**config.mk**
```make
export PLATFORM = asap7
export DESIGN_NAME = fft_input_buffer_flat
export DESIGN_NICKNAME = d
export VERILOG_FILES = /design/src/rtl/fft_input_buffer_pkg.sv /design/src/rtl/fft_input_buffer_if.sv /design/src/rtl/fft_input_buffer_ram.sv /design/src/rtl/fft_input_buffer.sv /design/src/flat_wrapper.sv
export SDC_FILE = /design/constraint.sdc
export NUM_CORES = 1
export LEC_CHECK = 0
export BUFFER_PORTS_ARGS = -buffer_cell BUFx4_ASAP7_75t_R
export CAP_MARGIN = 20
export CORE_MARGIN = 0.75
export CORE_UTILIZATION = 39
export CORNER = BC
export CTS_CLUSTER_DIAMETER = 25
export CTS_CLUSTER_SIZE = 40
export DETAILED_ROUTE_END_ITERATION = 12
export PLACE_DENSITY = 0.67
export SETUP_SLACK_MARGIN = 5.0
export SLEW_MARGIN = 10
export SYNTH_ARGS = -nofsm -noshare
export SYNTH_HDL_FRONTEND = slang
export SYNTH_SLANG_ARGS = --single-unit
```
**constraint.sdc**
```tcl
# times in ps, capacitances in fF
create_clock -name clk -period 400 [get_ports clk]
set_clock_uncertainty 20 [all_clocks]
set_input_delay 80 -clock clk [delete_from_list [all_inputs] [get_ports clk]]
set_output_delay 80 -clock clk [all_outputs]
set_load 2 [all_outputs]
```
**src/rtl/fft_input_buffer_pkg.sv**
```systemverilog
`default_nettype none
// ============================================================================
// Package  : fft_pkg
// Purpose  : Frame geometry, buffer state encoding and bit-reversal helper.
// Revision : 1.0
// ============================================================================
package fft_pkg;

  localparam int LOG2N = 4;
  localparam int N     = 1 << LOG2N;
  localparam int IN_W  = 8;
  localparam int OUT_W = 16;

  typedef enum logic [0:0] {
    FILL  = 1'b0,
    READY = 1'b1
  } buf_state_t;

  function automatic logic [LOG2N-1:0] bitrev(input logic [LOG2N-1:0] k);
    logic [LOG2N-1:0] r;
    r = '0;
    for (int i = 0; i < LOG2N; i++) begin
      r[i] = k[LOG2N-1-i];
    end
    return r;
  endfunction

endpackage
`default_nettype wire

```
**src/rtl/fft_input_buffer_if.sv**
```systemverilog
`default_nettype none
// ============================================================================
// Interface : fft_input_buffer_if
// Purpose   : Sample-in handshake plus FFT-stage read port of the input buffer.
// Revision  : 1.0
// ============================================================================
interface fft_input_buffer_if #(
  parameter int LOG2N = fft_pkg::LOG2N,
  parameter int IN_W  = fft_pkg::IN_W,
  parameter int OUT_W = fft_pkg::OUT_W
);

  logic              in_valid;
  logic              in_ready;
  logic [IN_W-1:0]   in_data;
  logic              frame_ready;
  logic [LOG2N-1:0]  rd_addr;
  logic [OUT_W-1:0]  rd_data;
  logic              frame_release;
  logic [LOG2N:0]    fill_count;

  modport master (
    output in_valid, in_data, rd_addr, frame_release,
    input  in_ready, frame_ready, rd_data, fill_count
  );

  modport slave (
    input  in_valid, in_data, rd_addr, frame_release,
    output in_ready, frame_ready, rd_data, fill_count
  );

endinterface
`default_nettype wire

```
**src/rtl/fft_input_buffer_ram.sv**
```systemverilog
`default_nettype none
// ============================================================================
// Module   : fft_sample_ram
// Purpose  : Simple dual-port RAM, synchronous write, registered read.
// Revision : 1.0
// ============================================================================
module fft_sample_ram #(
  parameter int ADDR_W = 4,
  parameter int DATA_W = 8
) (
  input  wire logic              clk,
  input  wire logic              rst_n,
  input  wire logic              we,
  input  wire logic [ADDR_W-1:0] waddr,
  input  wire logic [DATA_W-1:0] wdata,
  input  wire logic [ADDR_W-1:0] raddr,
  output logic      [DATA_W-1:0] rdata
);

  logic [DATA_W-1:0] mem [2**ADDR_W];

  // Storage is deliberately left uninitialised by reset; only the read register clears.
  always_ff @(posedge clk) begin
    if (we) begin
      mem[waddr] <= wdata;
    end
  end

  always_ff @(posedge clk) begin
    if (!rst_n) begin
      rdata <= '0;
    end else begin
      rdata <= mem[raddr];
    end
  end

endmodule
`default_nettype wire

```
**src/rtl/fft_input_buffer.sv**
```systemverilog
`default_nettype none
// ============================================================================
// Module   : fft_input_buffer
// Purpose  : Stores one frame of samples at bit-reversed addresses and serves
//            it to the FFT stage until released.
// Options  : FFT_INBUF_SIGN_EXT_EN - sign-extend read data instead of zero-pad.
// Revision : 1.0
// ============================================================================
module fft_input_buffer
  import fft_pkg::*;
(
  input wire logic          clk,
  input wire logic          rst_n,
  fft_input_buffer_if.slave bus
);

  buf_state_t        state;
  buf_state_t        state_nxt;
  logic [LOG2N-1:0]  wr_ptr;
  logic [LOG2N:0]    count;
  logic [IN_W-1:0]   ram_q;
  logic [OUT_W-IN_W-1:0] upper;
  logic              xfer;
  logic              release_ok;

  // Derived from state directly so the handshake has no combinational loop.
  assign xfer       = bus.in_valid && (state == FILL);
  assign release_ok = bus.frame_release && (state == READY);

  always_ff @(posedge clk) begin
    if (!rst_n) begin
      state  <= FILL;
      wr_ptr <= '0;
      count  <= '0;
    end else begin
      state <= state_nxt;
      if (release_ok) begin
        wr_ptr <= '0;
        count  <= '0;
      end else if (xfer) begin
        wr_ptr <= wr_ptr + 1'b1;
        count  <= count + 1'b1;
      end
    end
  end

  always_comb begin
    state_nxt       = state;
    bus.in_ready    = 1'b0;
    bus.frame_ready = 1'b0;
    case (state)
      FILL: begin
        bus.in_ready = 1'b1;
        if (xfer && (wr_ptr == LOG2N'(N - 1))) begin
          state_nxt = READY;
        end
      end
      READY: begin
        bus.frame_ready = 1'b1;
        if (bus.frame_release) begin
          state_nxt = FILL;
        end
      end
      default: state_nxt = FILL;
    endcase
  end

  fft_sample_ram #(
    .ADDR_W (LOG2N),
    .DATA_W (IN_W)
  ) u_ram (
    .clk   (clk),
    .rst_n (rst_n),
    .we    (xfer),
    .waddr (bitrev(wr_ptr)),
    .wdata (bus.in_data),
    .raddr (bus.rd_addr),
    .rdata (ram_q)
  );

`ifdef FFT_INBUF_SIGN_EXT_EN
  assign upper = {(OUT_W-IN_W){ram_q[IN_W-1]}};
`else
  assign upper = '0;
`endif

  assign bus.rd_data    = {upper, ram_q};
  assign bus.fill_count = count;

endmodule
`default_nettype wire

```
**src/flat_wrapper.sv**
```systemverilog
// flat-port wrapper written by rule: the top's interface ports become plain ports
module fft_input_buffer_flat import fft_pkg::*;
  (clk, rst_n, bus_in_valid, bus_in_data, bus_rd_addr, bus_frame_release, bus_in_ready, bus_frame_ready, bus_rd_data, bus_fill_count);
  fft_input_buffer_if bus_i ();
  input wire logic clk;
  input wire logic rst_n;
  input wire logic [$bits(bus_i.in_valid)-1:0] bus_in_valid;
  input wire logic [$bits(bus_i.in_data)-1:0] bus_in_data;
  input wire logic [$bits(bus_i.rd_addr)-1:0] bus_rd_addr;
  input wire logic [$bits(bus_i.frame_release)-1:0] bus_frame_release;
  output wire logic [$bits(bus_i.in_ready)-1:0] bus_in_ready;
  output wire logic [$bits(bus_i.frame_ready)-1:0] bus_frame_ready;
  output wire logic [$bits(bus_i.rd_data)-1:0] bus_rd_data;
  output wire logic [$bits(bus_i.fill_count)-1:0] bus_fill_count;
  assign bus_i.in_valid = bus_in_valid;
  assign bus_i.in_data = bus_in_data;
  assign bus_i.rd_addr = bus_rd_addr;
  assign bus_i.frame_release = bus_frame_release;
  assign bus_in_ready = bus_i.in_ready;
  assign bus_frame_ready = bus_i.frame_ready;
  assign bus_rd_data = bus_i.rd_data;
  assign bus_fill_count = bus_i.fill_count;
  fft_input_buffer u_core (.clk(clk), .rst_n(rst_n), .bus(bus_i));
endmodule
```
**asap7_excerpts/config.mk**
```make
# Excerpt of asap7/config.mk
# A value set with ?= is a default, which the design's own settings replace.
export DONT_USE_CELLS          = *x1p*_ASAP7* *xp*_ASAP7*
export DONT_USE_CELLS          += SDF* ICG*
export IO_PLACER_H             ?= M4
export IO_PLACER_V             ?= M5
export PLACE_DENSITY ?= 0.60
export MIN_ROUTING_LAYER       ?= M2
export MIN_CLK_ROUTING_LAYER   ?= M4
export MAX_ROUTING_LAYER       ?= M7
```
**asap7_excerpts/tech.lef**
```lef
# Excerpt of asap7/lef/asap7_tech_1x_201209.lef
LAYER M2
  TYPE ROUTING ;
  DIRECTION HORIZONTAL ;
  WIDTH 0.018 ;
  PITCH 0.045 0.036 ;
END M2
LAYER M3
  TYPE ROUTING ;
  DIRECTION VERTICAL ;
  PITCH 0.036 ;
  WIDTH 0.018 ;
END M3
LAYER M4
  TYPE ROUTING ;
  DIRECTION HORIZONTAL ;
  PITCH 0.048 ;
  WIDTH 0.024 ;
END M4
LAYER M5
  TYPE ROUTING ;
  DIRECTION VERTICAL ;
  PITCH 0.048 ;
  WIDTH 0.024 ;
END M5
LAYER M6
  TYPE ROUTING ;
  DIRECTION HORIZONTAL ;
  PITCH 0.064 ;
  WIDTH 0.032 ;
END M6
LAYER M7
  TYPE ROUTING ;
  DIRECTION VERTICAL ;
  PITCH 0.064 ;
  WIDTH 0.032 ;
  TYPE ROUTING ;
  DIRECTION VERTICAL ;
END M7
# Excerpt of asap7/lef/asap7sc7p5t_28_R_1x_220121a.lef
SITE asap7sc7p5t
  CLASS CORE ;
  SIZE 0.054 BY 0.270 ;
END asap7sc7p5t
```
**asap7_excerpts/setRC.tcl**
```tcl
# Excerpt of asap7/setRC.tcl
# kohm/um and fF/um, for estimates until the routed wires are extracted.
set_layer_rc -layer M2 -resistance 4.62311E-02 -capacitance 1.84542E-01
set_layer_rc -layer M3 -resistance 3.63251E-02 -capacitance 1.53955E-01
set_layer_rc -layer M4 -resistance 2.03083E-02 -capacitance 1.89434E-01
set_layer_rc -layer M5 -resistance 1.93005E-02 -capacitance 1.71593E-01
set_layer_rc -layer M6 -resistance 1.18619E-02 -capacitance 1.76146E-01
set_layer_rc -layer M7 -resistance 1.25311E-02 -capacitance 1.47030E-01
set_wire_rc -signal -resistance 3.23151E-02 -capacitance 1.73323E-01
set_wire_rc -clock -resistance 5.13971E-02 -capacitance 1.44549E-01
```
**asap7_excerpts/cells.lib**
```liberty
/* An excerpt, not the whole library; the values are those that the flow read. It holds, for a
   selection of cell families, the type with the most total area after synthesis. Some cells of the
   worst setup path after synthesis are included. Some of that path's arcs have their delay table,
   in full. Of an arc's conditions, only those that set its delay on the path are kept. Units and
   nominal conditions, the same in each file, are given once. Other cells, attributes and tables are
   omitted. */
/* asap7/lib/NLDM/asap7sc7p5t_AO_RVT_FF_nldm_211120.lib.gz */
library (asap7sc7p5t_AO_RVT_FF_nldm_211120) {
  delay_model : table_lookup;
  capacitive_load_unit (1,ff);
  leakage_power_unit : "1pW";
  time_unit : "1ps";
  voltage_unit : "1V";
  input_threshold_pct_fall : 50;
  input_threshold_pct_rise : 50;
  nom_temperature : 0;
  nom_voltage : 0.77;
  output_threshold_pct_fall : 50;
  output_threshold_pct_rise : 50;
  slew_lower_threshold_pct_fall : 10;
  slew_lower_threshold_pct_rise : 10;
  slew_upper_threshold_pct_fall : 90;
  slew_upper_threshold_pct_rise : 90;
  operating_conditions (PVT_0P77V_0C) {
    process : 1;
    temperature : 0;
    voltage : 0.77;
  }
  cell (AO21x1_ASAP7_75t_R) {
    area : 0.08748;
    leakage_power () {
      value : 82.0151;
    }
    pin (Y) {
      direction : output;
      function : "(A1 * A2) + (B)";
    }
    pin (A1) {
      direction : input;
      capacitance : 0.620008;
    }
    pin (A2) {
      direction : input;
      capacitance : 0.634173;
    }
    pin (B) {
      direction : input;
      capacitance : 0.634463;
    }
  }
}
/* asap7/lib/NLDM/asap7sc7p5t_INVBUF_RVT_FF_nldm_220122.lib.gz */
library (asap7sc7p5t_INVBUF_RVT_FF_nldm_211120) {
  lu_table_template (delay_template_7x7_x1) {
    variable_1 : input_net_transition;
    variable_2 : total_output_net_capacitance;
  }
  cell (BUFx12f_ASAP7_75t_R) {
    area : 0.26244;
    pin (Y) {
      direction : output;
      function : "A";
      timing () {
        related_pin : "A";
        timing_sense : positive_unate;
        timing_type : combinational;
        cell_fall (delay_template_7x7_x1) {
          index_1 ("5, 10, 20, 40, 80, 160, 320");
          index_2 ("5.76, 11.52, 23.04, 46.08, 92.16, 184.32, 368.64");
          values ( \
            "12.252, 13.9989, 16.9135, 22.1278, 31.9075, 51.2091, 89.6831", \
            "13.8548, 15.603, 18.5397, 23.7199, 33.5404, 52.8436, 91.3182", \
            "16.8647, 18.6264, 21.5805, 26.7748, 36.5894, 55.8234, 94.3049", \
            "21.2243, 23.0763, 26.1282, 31.413, 41.3017, 60.529, 99.0054", \
            "27.3667, 29.3252, 32.5475, 37.9913, 47.9343, 67.343, 105.668", \
            "35.987, 38.1467, 41.6004, 47.2449, 57.2506, 76.5994, 115.15", \
            "48.4865, 50.9096, 54.6943, 60.816, 71.0482, 90.4158, 128.824" \
          );
        }
      }
    }
    pin (A) {
      direction : input;
      capacitance : 2.60175;
    }
  }
}
/* asap7/lib/NLDM/asap7sc7p5t_OA_RVT_FF_nldm_211120.lib.gz */
library (asap7sc7p5t_OA_RVT_FF_nldm_211120) {
  lu_table_template (delay_template_7x7_x1) {
    variable_1 : input_net_transition;
    variable_2 : total_output_net_capacitance;
  }
  cell (OA21x2_ASAP7_75t_R) {
    area : 0.10206;
    leakage_power () {
      value : 118.393;
    }
    pin (Y) {
      direction : output;
      function : "(A1 * B) + (A2 * B)";
      timing () {
        related_pin : "B";
        timing_sense : positive_unate;
        timing_type : combinational;
        when : "(A1 * !A2)";
        cell_rise (delay_template_7x7_x1) {
          index_1 ("5, 10, 20, 40, 80, 160, 320");
          index_2 ("1.44, 2.88, 5.76, 11.52, 23.04, 46.08, 92.16");
          values ( \
            "16.2206, 18.7715, 23.1502, 31.1067, 46.4611, 76.8978, 137.659", \
            "17.1387, 19.688, 24.067, 32.0298, 47.3849, 77.8255, 138.587", \
            "18.9316, 21.4773, 25.8598, 33.8223, 49.1643, 79.6105, 140.368", \
            "21.713, 24.3251, 28.7729, 36.8195, 52.1936, 82.6403, 143.418", \
            "25.7161, 28.3808, 32.8934, 40.9589, 56.4464, 86.9932, 147.727", \
            "31.0501, 33.8855, 38.5195, 46.6284, 62.1785, 92.6434, 153.608", \
            "37.5161, 40.666, 45.6937, 54.1401, 69.7116, 100.244, 161.192" \
          );
        }
      }
    }
    pin (A1) {
      direction : input;
      capacitance : 0.618357;
    }
    pin (A2) {
      direction : input;
      capacitance : 0.64849;
    }
    pin (B) {
      direction : input;
      capacitance : 0.636321;
    }
  }
}
/* asap7/lib/NLDM/asap7sc7p5t_SIMPLE_RVT_FF_nldm_211120.lib.gz */
library (asap7sc7p5t_SIMPLE_RVT_FF_nldm_250407) {
  lu_table_template (delay_template_7x7) {
    variable_1 : input_net_transition;
    variable_2 : total_output_net_capacitance;
  }
  cell (OR4x2_ASAP7_75t_R) {
    area : 0.11664;
    pin (Y) {
      direction : output;
      function : "(A) + (B) + (C) + (D)";
      timing () {
        related_pin : "D";
        timing_sense : positive_unate;
        timing_type : combinational;
        cell_fall (delay_template_7x7) {
          index_1 ("5, 10, 20, 40, 80, 160, 320");
          index_2 ("1.44, 2.88, 5.76, 11.52, 23.04, 46.08, 92.16");
          values ( \
            "31.6042, 34.883, 40.1276, 48.715, 63.5289, 91.0191, 144.699", \
            "32.4115, 35.6892, 40.9294, 49.5161, 64.3388, 91.8198, 145.517", \
            "33.878, 37.1541, 42.398, 50.9912, 65.8296, 93.2851, 147.001", \
            "36.5125, 39.7872, 45.0362, 53.6431, 68.4778, 95.9595, 149.639", \
            "40.348, 43.728, 49.1391, 57.9138, 72.9152, 100.441, 154.157", \
            "46.912, 50.4229, 55.989, 64.9699, 80.2001, 108.002, 161.838", \
            "59.0881, 62.8772, 68.7907, 78.2543, 93.878, 121.819, 175.719" \
          );
        }
      }
    }
    pin (A) {
      direction : input;
      capacitance : 0.656953;
    }
    pin (B) {
      direction : input;
      capacitance : 0.61397;
    }
    pin (C) {
      direction : input;
      capacitance : 0.611683;
    }
    pin (D) {
      direction : input;
      capacitance : 0.629715;
    }
  }
}
/* asap7/lib/NLDM/asap7sc7p5t_SEQ_RVT_FF_nldm_220123.lib */
library (asap7sc7p5t_SEQ_RVT_FF_nldm_220123) {
  cell (DFFHQNx1_ASAP7_75t_R) {
    area : 0.2916;
    leakage_power () {
      value : 150.698;
    }
    pin (QN) {
      direction : output;
      function : "IQN";
    }
    pin (CLK) {
      direction : input;
      capacitance : 0.52201;
    }
    pin (D) {
      direction : input;
      capacitance : 0.62135;
    }
    ff (IQN,IQNN) {
      clocked_on : "CLK";
      next_state : "!D";
    }
  }
}
```
# Use of the excerpt's cells after synthesis
synth_cell_usage:
  columns: ["cell", "n", "area_um2"]
  rows:
  - ["DFFHQNx1", 146, 42.574]
  - ["AO21x1", 129, 11.285]
  - ["OA21x2", 78, 7.961]
  - ["BUFx12f", 3, 0.787]
  - ["OR4x2", 2, 0.233]
  - ["other types (27)", 356, 33.447]
  - ["all cells", 714, 96.286]

# Cell delays on the worst setup path before layout
# No wires, ideal clock.
synth_launch:
  path_type: "input-to-reg"
  port_arrival_ps: 80.0
synth_path_arcs:
  columns: ["cell", "pins", "edge_in_out", "input_slew_ps", "load_fF", "arc_delay_ps"]
  rows:
  - ["NAND2x2", "B->Y", "rise->fall", 0.0, 4.88, 7.3]
  - ["OR4x2", "D->Y", "fall->fall", 20.0, 2.88, 37.1]
  - ["OR2x2", "B->Y", "fall->fall", 16.0, 2.60, 21.5]
  - ["BUFx12f", "A->Y", "fall->fall", 10.9, 11.54, 15.9]
  - ["BUFx12f", "A->Y", "fall->fall", 9.4, 8.06, 14.4]
  - ["NAND2x2", "B->Y", "fall->rise", 7.6, 0.64, 6.0]
  - ["OA21x2", "B->Y", "rise->rise", 11.3, 0.62, 15.9]
synth_capture:
  t_arrival_ps: 198.1
  t_required_ps: 364.9
  setup_slack_ps: 166.8

==> run summary <==
status: finished, final reports clean
layout cell share with drive strength beyond 1: 0.331
total wire length: 1780 um
Sequential Power Share: 0.490
Placed Area: 97.1 sq um
Port Buffers: 30
Remaining DRCs: 0
Worst Tran Pin Value: 125 ps
Avg Vias per Cell: 7.12
first-pass GRT wire length: 2810 um
CTS sink count: 146
Tot GR Track Use: 0.0745
total grt overflow: 0
Top FF cell, synth: DFFHQNx1
crit-path cells: BUFx4 -> INVx1 -> BUFx6f -> AO21x1 -> AO22x1 -> AO221x1 -> OAI22x1
Core ar.: 241 sq um
routability cong.: 0.543
Comb pwr share: 0.127
register area share after synthesis: 0.442
critical path type: in2reg
max_slew headroom: 0.610
Net Switching: 323 uW
peak supply drop: 5140 uV
crit path DAT: 275 ps
Post-Layout Cell Count: 836
Slew Limit Fails: 0
CTS tree: built
Max Fanout on Critical Path: 32
CP max stage delay: 45 ps
Setup violations, final: 0
Int Power: 1050 uW
# Post-CTS Setup Buffers: 0
largest cells by area after synthesis: DFFHQNx1 (44%), AO21x1 (12%), OA21x2 (8.3%)
CP delay by family, top: buffers and inverters
Max Cap Violations: 0
Die W: 17.2 um
most frequent cell after synthesis: DFFHQNx1
M3 WL: 837 um
post-layout minimum cycle time: 250 ps
vias in the first global route: 5503
switch share: 0.235
cell area after layout: 102 sq um
Die Y-Extent: 17.2 um
top cells by count, synth: DFFHQNx1 (146), AO21x1 (129), NAND2x1 (80)
Setup crit start kind: input port
Reg clk slew, reported paths: 11 ps
post-CTS resize count: 0
Num CTS Buffers: 17
Post-Synthesis Cells: 714
synthesized area: 96.3 sq um
Crit. End Element: flop
WL M4: 122 um
Synth area leader: DFFHQNx1
row count: 57
cts hold-fix bufs: 0
CTS Buffer Depth: 2
placed cells: 805
Tot Pwr: 1380 uW
power share of the clock group: 0.382
post-DP HPWL: 1140 um
Period Utilization, post-route: 0.625
largest net degree at the start of global routing: 49
post-synth top area share: 0.442
clock latency on the worst-skew pair: 63 ps
Post-synth ARST share: 0
post-synthesis register bit count: 146
DR WL/cell: 2.12 um
clock root cell: BUFx4
post-synthesis cell type count: 32
final core occ: 0.423
final-report hold violation count: 0
Pleak: 0.0671 uW
1st-iter DRT viols: 134
unrepaired setup endpoints after global routing: false
# diodes: 0
Synthesis Warnings: 1
CP bufs+invs: 3
IO Pins: 39
Avg Cell Area, Syn: 0.135 sq um
H-Tree Depth: 4
Layout area overhead: 6.00%
Initial DRT Pass Iterations: 4
WP data required: 425 ps
Initial Utilization: 0.400
power per cell area: 13500 nW/um^2
Fmax achieved: 4000 MHz
setup_tns: 0 ps
area of the die: 296 sq um
Final ANT Viol Nets: 0
worst min path class: in2reg
DRT M2 WL: 789 um
layout net count: 726
DR vias: 5953
slowest CP cell: INVx1
[per-stage QoR]
stage               hold WS [ps]  setup slack (ps)
global route                15.2               145
finish                      18.3               150
detailed placement          24.4               102
CTS                         16.5               149
floorplan                   23.5               167
global placement            24.5               102
[cells by family after synthesis]
group / share of synthesized area
AO/OA/AOI/OAI: 0.252
flip-flops: 0.442
XOR/XNOR: 0.00167
other: 0.000454
AND/OR/NAND/NOR: 0.228
buffers and inverters: 0.0760
[cell type report]
| class | count | area, sq um |
|---|---|---|
| Clock buffer | 28 | 4.69 |
| Tie cell | 8 | 0.350 |
| Clock inverter | 3 | 0.219 |
| Sequential cell | 146 | 42.6 |
| Tap cell | 114 | 3.32 |
| Multi-Input combinational cell | 479 | 46.3 |
| Fill cell | 1114 | 139 |
| Inverter | 25 | 1.17 |
| Timing Repair Buffer | 33 | 3.38 |
[path summary, 6_finish.rpt]
path                           start                      end  slack [ps]  depth (start not counted)
max                   bus_rd_addr[0]    u_core.u_ram.rdata[5]         150                          7
min                            rst_n             u_core.state          18                          2
max reg2reg             u_core.state   u_core.u_ram.mem[1][5]         162                          5
min reg2reg  u_core.u_ram.mem[15][0]  u_core.u_ram.mem[15][0]          25                          2
[placed cells by master (no fill, tap or decap), types with 7 or more instances in the layout]
cell type and instances:
AO22x1 8, BUFx4 31, AO21x1 129, BUFx10 16, NAND2x1 80, OAI22x1 8, NOR2x1 58, AND3x1 7
AND2x2 69, DFFHQNx1 146, INVx1 22, AO222x2 7, OA21x2 78, AO221x1 9, BUFx2 7, TIELOx1 8
[metal layers]
metal / vias to the layer above / share of wire / GRT usage
M5: 0 / 0.015 / 0.0166
M2: 3298 / 0.44 / 0.182
M7: - / 0 / 0
M4: 32 / 0.069 / 0.0216
M3: 243 / 0.47 / 0.144
M6: 0 / 0 / 0
M1: 2380 / - / -
[power groups by stage]
stage | Clock [uW] | Combinational [uW] | Sequential [uW]
after detailed placement | 0 | 175 | 691
after global routing | 547 | 184 | 677
after global placement | 0 | 173 | 693
final | 526 | 175 | 675
after CTS | 530 | 176 | 675
after floorplan | 0 | 158 | 685
[worst reg2reg max path, stage by stage (launching register included)]
cell	delay, ps
DFFHQNx1	56
AND2x4	27
AND3x4	27
AND3x1	61
NOR2x1	25
AO21x1	19
[sequential cells by signal, summed over array words and instances, names as in the netlist]
register / flops
u_core.state: 1
u_core.bus.fill_count: 5
u_core.u_ram.mem: 128
u_core.wr_ptr: 4
u_core.u_ram.rdata: 8
Power figures use the tool's default switching activity.
